===== src/rtl/bt_pkg.sv =====
// bt_pkg: shared ALU codes, direction-counter type, BTB entry and helpers; BTB_HYST_EN selects 2-bit counters.
package bt_pkg;
  localparam logic [3:0] AluCtrlBeq  = 4'h8;
  localparam logic [3:0] AluCtrlBne  = 4'h9;
  localparam logic [3:0] AluCtrlBeqz = 4'hA;
  localparam logic [3:0] AluCtrlBnez = 4'hB;
  localparam logic [3:0] AluCtrlJump = 4'hC;
  localparam int BtMaxW = 64;
`ifdef BTB_HYST_EN
  typedef logic [1:0] ctr_t;
  localparam ctr_t SNT = 2'b00;
  localparam ctr_t WNT = 2'b01;
  localparam ctr_t WT  = 2'b10;
  localparam ctr_t ST  = 2'b11;
`else
  typedef logic [0:0] ctr_t;
  localparam ctr_t SNT = 1'b0;
  localparam ctr_t WNT = 1'b0;
  localparam ctr_t WT  = 1'b1;
  localparam ctr_t ST  = 1'b1;
`endif
  // Tag and target fields are sized for the widest supported XLEN.
  typedef struct packed {
    logic              valid;
    logic [BtMaxW-1:0] tag;
    logic [BtMaxW-1:0] target;
    ctr_t              ctr;
  } btb_entry_t;
  function automatic logic [BtMaxW-1:0] sext(input logic [22:0] f, input int msb);
    logic [BtMaxW-1:0] m;
    m = (64'd1 << (msb + 1)) - 64'd1;
    return f[msb] ? ({41'd0, f} | ~m) : ({41'd0, f} & m);
  endfunction
  function automatic ctr_t ctr_inc(input ctr_t c);
    return c == ST ? ST : ctr_t'(c + 1'b1);
  endfunction
  function automatic ctr_t ctr_dec(input ctr_t c);
    return c == SNT ? SNT : ctr_t'(c - 1'b1);
  endfunction
endpackage


===== src/rtl/bt_target_calc.sv =====
// bt_target_calc: decodes branch ops and computes the pc-relative target.
module bt_target_calc
  import bt_pkg::*;
#(
  parameter int XLEN = 32
) (
  input  logic [3:0]      alu_control,
  input  logic [23:0]     instruction,
  input  logic [XLEN-1:0] pc,
  output logic [XLEN-1:0] target,
  output logic            is_br,
  output logic            is_jump
);
  logic is_z;
  logic [BtMaxW-1:0] off;
  always_comb begin
    is_jump = alu_control == AluCtrlJump;
    is_z = alu_control inside {AluCtrlBeqz, AluCtrlBnez};
    is_br = is_jump || is_z || alu_control inside {AluCtrlBeq, AluCtrlBne};
    off = is_jump ? sext(instruction[23:1], 22) : is_z ? sext({8'd0, instruction[15:1]}, 14) : sext({10'd0, instruction[13:1]}, 12);
    target = pc + off[XLEN-1:0];
  end
endmodule


===== src/rtl/branch_target_btb.sv =====
// branch_target_btb: registered branch target, mispredict flag and direct-mapped BTB with direction counters.
// Optional 2-bit hysteresis counters under BTB_HYST_EN.
module branch_target_btb
  import bt_pkg::*;
#(
  parameter int XLEN    = 32,
  parameter int ENTRIES = 16,
  localparam int IDX_W  = $clog2(ENTRIES)
) (
  input  logic            clk,
  input  logic            rst,
  input  logic            res_valid,
  input  logic [3:0]      alu_control,
  input  logic [23:0]     instruction,
  input  logic [XLEN-1:0] pc,
  input  logic            res_taken,
  input  logic            res_pred_taken,
  input  logic [XLEN-1:0] res_pred_target,
  input  logic            fetch_req,
  input  logic [XLEN-1:0] fetch_pc,
  input  logic            flush,
  input  logic            btb_clear,
  output logic [XLEN-1:0] branch_addr,
  output logic            mispredict,
  output logic            pred_valid,
  output logic            pred_hit,
  output logic            pred_taken,
  output logic [XLEN-1:0] pred_target
);
  logic [XLEN-1:0] tgt;
  logic is_br, is_jump, upd, taken, r_hit, f_hit, f_v;
  logic [IDX_W-1:0] ridx, fidx;
  btb_entry_t btb [ENTRIES];
  bt_target_calc #(.XLEN(XLEN)) u_calc (
    .alu_control(alu_control),
    .instruction(instruction),
    .pc(pc),
    .target(tgt),
    .is_br(is_br),
    .is_jump(is_jump)
  );
  always_comb begin
    upd = res_valid && is_br;
    taken = res_taken || is_jump;
    ridx = pc[IDX_W:1];
    fidx = fetch_pc[IDX_W:1];
    r_hit = btb[ridx].valid && btb[ridx].tag == BtMaxW'(pc[XLEN-1:IDX_W+1]);
    f_hit = btb[fidx].valid && btb[fidx].tag == BtMaxW'(fetch_pc[XLEN-1:IDX_W+1]);
    f_v = fetch_req && !flush;
  end
  // Clear beats update; lookups read the array before this edge's write.
  always_ff @(posedge clk or posedge rst) begin
    if (rst) begin
      for (int i = 0; i < ENTRIES; i++) btb[i] <= '{valid: 1'b0, tag: '0, target: '0, ctr: WNT};
    end else if (btb_clear) begin
      for (int i = 0; i < ENTRIES; i++) btb[i].valid <= 1'b0;
    end else if (upd && taken) begin
      btb[ridx].valid <= 1'b1;
      btb[ridx].tag <= BtMaxW'(pc[XLEN-1:IDX_W+1]);
      btb[ridx].target <= BtMaxW'(tgt);
      btb[ridx].ctr <= r_hit ? ctr_inc(btb[ridx].ctr) : WT;
    end else if (upd && r_hit) begin
      btb[ridx].ctr <= ctr_dec(btb[ridx].ctr);
    end
  end
  always_ff @(posedge clk or posedge rst) begin
    if (rst) begin
      branch_addr <= '0;
      mispredict <= 1'b0;
      pred_valid <= 1'b0;
      pred_hit <= 1'b0;
      pred_taken <= 1'b0;
      pred_target <= '0;
    end else begin
      branch_addr <= upd ? tgt : branch_addr;
      mispredict <= upd && (taken != res_pred_taken || (taken && tgt != res_pred_target));
      pred_valid <= f_v;
      pred_hit <= f_v && f_hit;
      pred_taken <= f_v && f_hit && btb[fidx].ctr[$bits(ctr_t)-1];
      pred_target <= (f_v && f_hit) ? btb[fidx].target[XLEN-1:0] : '0;
    end
  end
endmodule

===== config.mk =====
export PLATFORM = asap7
export DESIGN_NAME = branch_target_btb
export DESIGN_NICKNAME = d
export VERILOG_FILES = /design/src/rtl/bt_pkg.sv /design/src/rtl/bt_target_calc.sv /design/src/rtl/branch_target_btb.sv
export SDC_FILE = /design/constraint.sdc
export NUM_CORES = 2
export LEC_CHECK = 0
export CAP_MARGIN = 0
export CORE_ASPECT_RATIO = 1.5
export CORE_MARGIN = 2.5
export CORE_UTILIZATION = 69
export CORNER = TC
export CTS_BUF_LIST = BUFx8_ASAP7_75t_R
export DETAILED_ROUTE_END_ITERATION = 16
export DONT_BUFFER_PORTS = 1
export PLACE_DENSITY = 0.88
export SLEW_MARGIN = 20
export SYNTH_ARGS = -nofsm -noshare
export SYNTH_HDL_FRONTEND = slang
export SYNTH_SLANG_ARGS = --single-unit

===== constraint.sdc =====
# times in ps, capacitances in fF
create_clock -name clk -period 5490 [get_ports clk]
set_input_delay 1098 -clock clk [delete_from_list [all_inputs] [get_ports clk]]
set_output_delay 1098 -clock clk [all_outputs]
set_load 1 [all_outputs]

Word level (Yosys, flattened, before mapping)
Index checks and enable logic that the tools add are counted. W data, S select, Z words.

Muxes and demuxes: 46. Add/sub/neg operators: 3. Bitwise logic cells: 3. Eq/ne operators: 9. Reductions and logical operators: 21. $lt $le $gt $ge: 3.

Operator list (number): $bwmux W2080 (5); $mux W2080 (2); $demux W130 S4 (4); $bmux W130 S4 (2); $mux W130 (5); $mux W32 (6); $mux W129 (1); $eq A64 B27 Y1 (2); $mux W65 (1); $add A32 B32 Y32 (1); $ne A32 B32 Y1 (1); $eq A4 B4 Y1 const B (5); $mux W1 (20); $logic_and A1 B1 Y1 (11); $ge A5 B5 Y1 const B (2); $not A4 Y5 (2); $reduce_bool A2 Y1 (3); $lt A5 B1 Y1 const B (1); $logic_or A1 B1 Y1 (4); $reduce_bool A3 Y1 (1); $reduce_and A2 Y1 (1); $add A1 B1 Y1 const B (1); $logic_not A1 Y1 (1); $ne A1 B1 Y1 (1); other kinds (2) (2).

Word-level logic and storage cells: 155. Bits in registers: 2148.

Depth between registers and ports, before layout
Depth after elaboration: 11. Mapped depth: 17.

Cells and area by module
From an unflattened synthesis, not the netlist that was laid out.

Cells, all modules: 7070. Area total of the unflattened synthesis: 930.977 um^2.

Modules (own cells, without submodules): branch_target_btb (seq. area each 395.760 um^2, instances 1, cells an instance 6664, area an instance 887.514 um^2); bt_target_calc (seq. area each 0.000 um^2, instances 1, cells an instance 406, area an instance 43.463 um^2).

Worst setup path before layout
No wires, ideal clock.

Kind: input to register. Start point: in pc[0]. End point: reg mispredict. Path buffers: 0. Required time: 5481.7 ps. Slack: 3905.4 ps. Setup time: 8.3 ps. Stages on the path: 14. Data arrival time: 1576.2 ps. Cells stage by stage: AND2x2 > FAx1 > XNOR2x2 > XNOR2x2 > XNOR2x2 > AND5x1 > INVx1 > OR4x1 > OR4x1 > OR5x1 > OR5x1 > OR5x1 > OR5x1 > OA21x2.

Longest elaborated chain between the ends: 5.

Ends and longest elaborated chain: from (decl) (RTL line branch_target_btb.sv:15) `input logic [XLEN-1:0] pc,`; $add A32 B32 Y32 (RTL line bt_target_calc.sv:21) `target = pc + off[XLEN-1:0];`; $ne A32 B32 Y1 (RTL line branch_target_btb.sv:76) `mispredict <= upd && (taken != res_pred_taken || (taken && tgt != res_pred_target));`; $logic_and A1 B1 Y1 (RTL line branch_target_btb.sv:76); $logic_or A1 B1 Y1 (RTL line branch_target_btb.sv:76); $logic_and A1 B1 Y1 (RTL line branch_target_btb.sv:76); to (signal assigned) (RTL line branch_target_btb.sv:76); to (decl) (RTL line branch_target_btb.sv:24) `output logic mispredict,`.

Every way passes these cells. A chain may end at the register's enable or synchronous reset.

Worst setup path after layout
Start point: in fetch_pc[3]. End point: reg pred_target[12].

Longest elaborated chain between the ends: 8.

Ends and longest elaborated chain: from (decl) (RTL line branch_target_btb.sv:20) `input logic [XLEN-1:0] fetch_pc,`; $not A4 Y5 (implied by the code) * (RTL line branch_target_btb.sv:48, branch_target_btb.sv:80); $bmux W130 S4 * (RTL line branch_target_btb.sv:48, branch_target_btb.sv:80); $mux W130 (implied by the code) * (2 in a row) (RTL line branch_target_btb.sv:80) `pred_target <= (f_v && f_hit) ? btb[fidx].target[XLEN-1:0] : '0;`; $eq A64 B27 Y1 (RTL line branch_target_btb.sv:48) `f_hit = btb[fidx].valid && btb[fidx].tag == BtMaxW'(fetch_pc[XLEN-1:IDX_W+1]);`; $logic_and A1 B1 Y1 (RTL line branch_target_btb.sv:48); $logic_and A1 B1 Y1 (RTL line branch_target_btb.sv:80); $mux W32 * (RTL line branch_target_btb.sv:80); to (signal assigned) (RTL line branch_target_btb.sv:80); to (decl) (RTL line branch_target_btb.sv:28) `output logic [XLEN-1:0] pred_target`.

Mark *: on every way between the ends. The rest lies on a longest branch, timed or not. The select of a mux whose other input is x is not followed.

==> reports/qor.yml <==
final_nets: 7693
ys.warnings.count: 1
cts_tree: "done"
io_buffer_count: 0
final-setup-viol-count: 0
clock_sinks: 1044
diodes: 0
die_w_um: 34.8
fin_crit_sh_pct: 36.1
hpwl_mm: 14.6
whs_ps: 57.1
rr_worst_depth: 13
track_usage_pct: 16.5
clk_pin_slew_ps: 16
path_depth: 15
ys_ff_latch: 1044
p_int_mw: 0.347
drv_cap: 0
io_pins: 200
cts_buffers: 113
worstMarginPinSlew_ps: 444
cpLargestDelayFamily: "buffers and inverters"
seq_area_frac_synth_pct: 43.1
crit_path_top_delay_cell: "INVx4"
syn_inst: 6944
leakage_nw: 720
critPathKind: "in2reg"
cp_num_buf_inv: 5
netlist_area_sq_um: 919
powerDensity_nw_per_um2: 523
cts_buffer_depth: 3
via_count: 69257
drt_iter0_drc: 2556
cpPeakStageDelay_ps: 131
endpoint: "pred_target[12]"
ir_drop_mv: 0.236
row_count: 164
path_common_cell: "BUFx3"
worstSetupStartpointType: "input pin"
rsz0062_at_grt: "false"
grt_pass1_wl_mm: 35.9
fmax_ghz: 0.505
viasPerCell: 8.60
grt_pass1_vias: 60878
cts_root_buf: "BUFx8"
cts_setup_buffers: 0
hold_buffers: 0
maxSlewViolCount: 80
power_frac_clock_pct: 33.4
rr_endpoint: "pred_target[12]"
grt_max_degree: 202
routedWlPerCell_um: 3.07
seqPwrFrac_pct: 42.2
layout-drive-gt1-share_pct: 25.0
die-area_sq_um: 1730
synthToLayoutAreaGrowth_pct: 5.86
die_y_um: 49.7
worstPathRequired_ps: 5572
ant_nets: 0
synthArstFlopShare_pct: 100
switchingPower_mw: 0.161
cp_cell_sequence: "BUFx24, INVx4, BUFx3, BUFx3, OA211x2, OR3x1, AND3x1, OR2x2, XNOR2x2, AND5x1, AND5x1, AND4x1, AND4x1, BUFx3, OA21x2"
relSlewSlack_pct: -38.7
r2r-start: "btb[81]"
fin_crit_ps: 1980
synth_ff_type: "DFFASRHQNx1"
startpoint: "fetch_pc[3]"
drc_errors: 0
clock_latency_ps: 108
syn_area_per_cell_sq_um: 0.132
cp.arrival_ps: 2062
swShare_pct: 31.6
ctsResizeCount: 0
fin_skew_ps: 10.5
r2r_slack_ps: 4922
final-hold-violation-count: 0
cp-end-kind: "flop"
start_util_pct: 69.7
violations: "slew limit"
tns_ps: 0
drt-total-wl_mm: 24.7
coreArea_sq_um: 1320
grt_overflow: 0
worstPathMaxFanout: 164
yosysUniqueCellTypes: 53
combPwrFrac_pct: 24.4
place_congestion: 0.597
dr.pass1.iters: 6
htreeDepth: 3
status: "finished with violations"
holdCritPathClass: "reg2reg"
final_core_util_pct: 73.8
power.total_mw: 0.509
registers in the layout (all words and copies together), names as in the netlist:
signal	cells
branch_addr	32
pred_hit	1
btb	976
pred_valid	1
pred_target	32
mispredict	1
pred_taken	1
metal layers:
| metal | routed length [um] | GRT usage [%] | vias up |
|---|---|---|---|
| M5 | 1090 | 4.63 | 26 |
| M2 | 5930 | 34.6 | 37304 |
| M7 | 3 | 0 | - |
| M6 | 23 | 0 | 6 |
| M4 | 4910 | 4.62 | 756 |
| M3 | 12800 | 36.3 | 7690 |
| M1 | - | - | 23475 |
worst min-delay path by stage:
| stage | slack [ps] | startpoint | cells past startpoint | endpoint |
|---|---|---|---|---|
| floorplan | 55 | btb[910] | 1 | btb[910] |
| global placement | 57 | btb[910] | 1 | btb[910] |
| detailed placement | 57 | btb[910] | 1 | btb[910] |
| CTS | 57 | btb[910] | 1 | btb[910] |
| global route | 59 | btb[910] | 1 | btb[910] |
| finish | 57 | btb[910] | 1 | btb[910] |
cell usage in the layout, fill, tap and decap left out, types with 6 or more instances in the layout:
cell type    synthesis  final
BUFx24               0     18
DFFASRHQNx1       1044   1044
AND2x2             420    420
OA211x2            714    714
AND3x1             179    179
OAI21x1             29     29
INVx1              627    656
OR4x1               15     15
MAJx2               18     18
XOR2x2              38     38
AOI21x1             17     17
AO32x1              13     13
AOI22x1             10     10
AO22x1               7      7
OR5x1               14     14
AO221x1              7      7
BUFx8                0    142
NOR2x1             467    467
AND4x1              20     20
AO21x1             951    951
NAND3x1              8      8
OR3x1              387    387
XNOR2x2             72     72
BUFx3               17     67
NAND2x1            832    832
BUFx6f               5      8
TIEHIx1              1   1044
AND5x1              15     15
AO211x2              6      6
OA21x2             276    276
INVx2                2     20
OR2x2               76     76
power by group through the flow:
| stage | sequential [mW] | clock (mW) | combinational (mW) |
|---|---|---|---|
| after CTS | 0.215 | 0.168 | 0.121 |
| after global routing | 0.215 | 0.176 | 0.129 |
| after detailed placement | 0.219 | 0 | 0.121 |
| after floorplan | 0.227 | 0 | 0.112 |
| final | 0.215 | 0.170 | 0.124 |
| after global placement | 0.218 | 0 | 0.117 |
cell type report:
class,count,area (sq um)
Multi-Input combinational cell,4632,448
Tap cell,411,12.0
Inverter,630,27.8
Timing Repair Buffer,95,15.3
Fill cell,6610,345
Clock buffer,142,24.8
Sequential cell,1044,396
Clock inverter,57,2.95
Tie cell,1044,45.7
kinds of logic (layout without fill, tap and decap cells):
kind of cell               Yosys count  after routing  share of synthesized area (%)
xor gates and xnor gates           112            112                           1.96
buffers and inverters             1267            924                           8.13
DFF                               1044           1044                           43.1
adders and majority gates           20             20                          0.295
AOI/OAI and AO/OA                 2058           2058                           23.0
other                                1           1044                        0.00476
and+or+nand+nor                   2442           2442                           23.5
synthesized netlist by cell type, types with 20 or more instances:
cell	instances	area share [%]
NAND2x1	832	7.9
AND4x1	20	0.22
INVx1	627	3.0
BUFx2	615	4.9
OAI21x1	29	0.37
XNOR2x2	72	1.3
AO21x1	951	9.1
AND2x2	420	4.0
OA21x2	276	3.1
NOR2x1	467	4.4
XOR2x2	38	0.66
OR3x1	387	3.7
OR2x2	76	0.72
AND3x1	179	1.7
DFFASRHQNx1	1044	43
OA211x2	714	9.1
stage by stage:
step	cells	setup WS (ps)	instance area (sq um)
2_1_floorplan	7987	1457	964
3_5_place_dp	7848	3582	941
4_1_cts	8047	3699	969
3_3_place_gp	7841	3515	939
6_report	8055	3510	973
5_1_grt	8055	3538	973
worst reg2reg max path: stages (launching register included):
cell         delay [ps]
DFFASRHQNx1          71
NAND2x1              12
OA211x2              39
OR3x1                33
AND3x1               20
OR2x2                25
XNOR2x2              30
AND4x1               35
AND5x1               39
AND5x1               47
AND4x1               35
AND4x1               31
BUFx3                55
OA21x2               74
No activity file was read; power rests on OpenSTA's default activity.
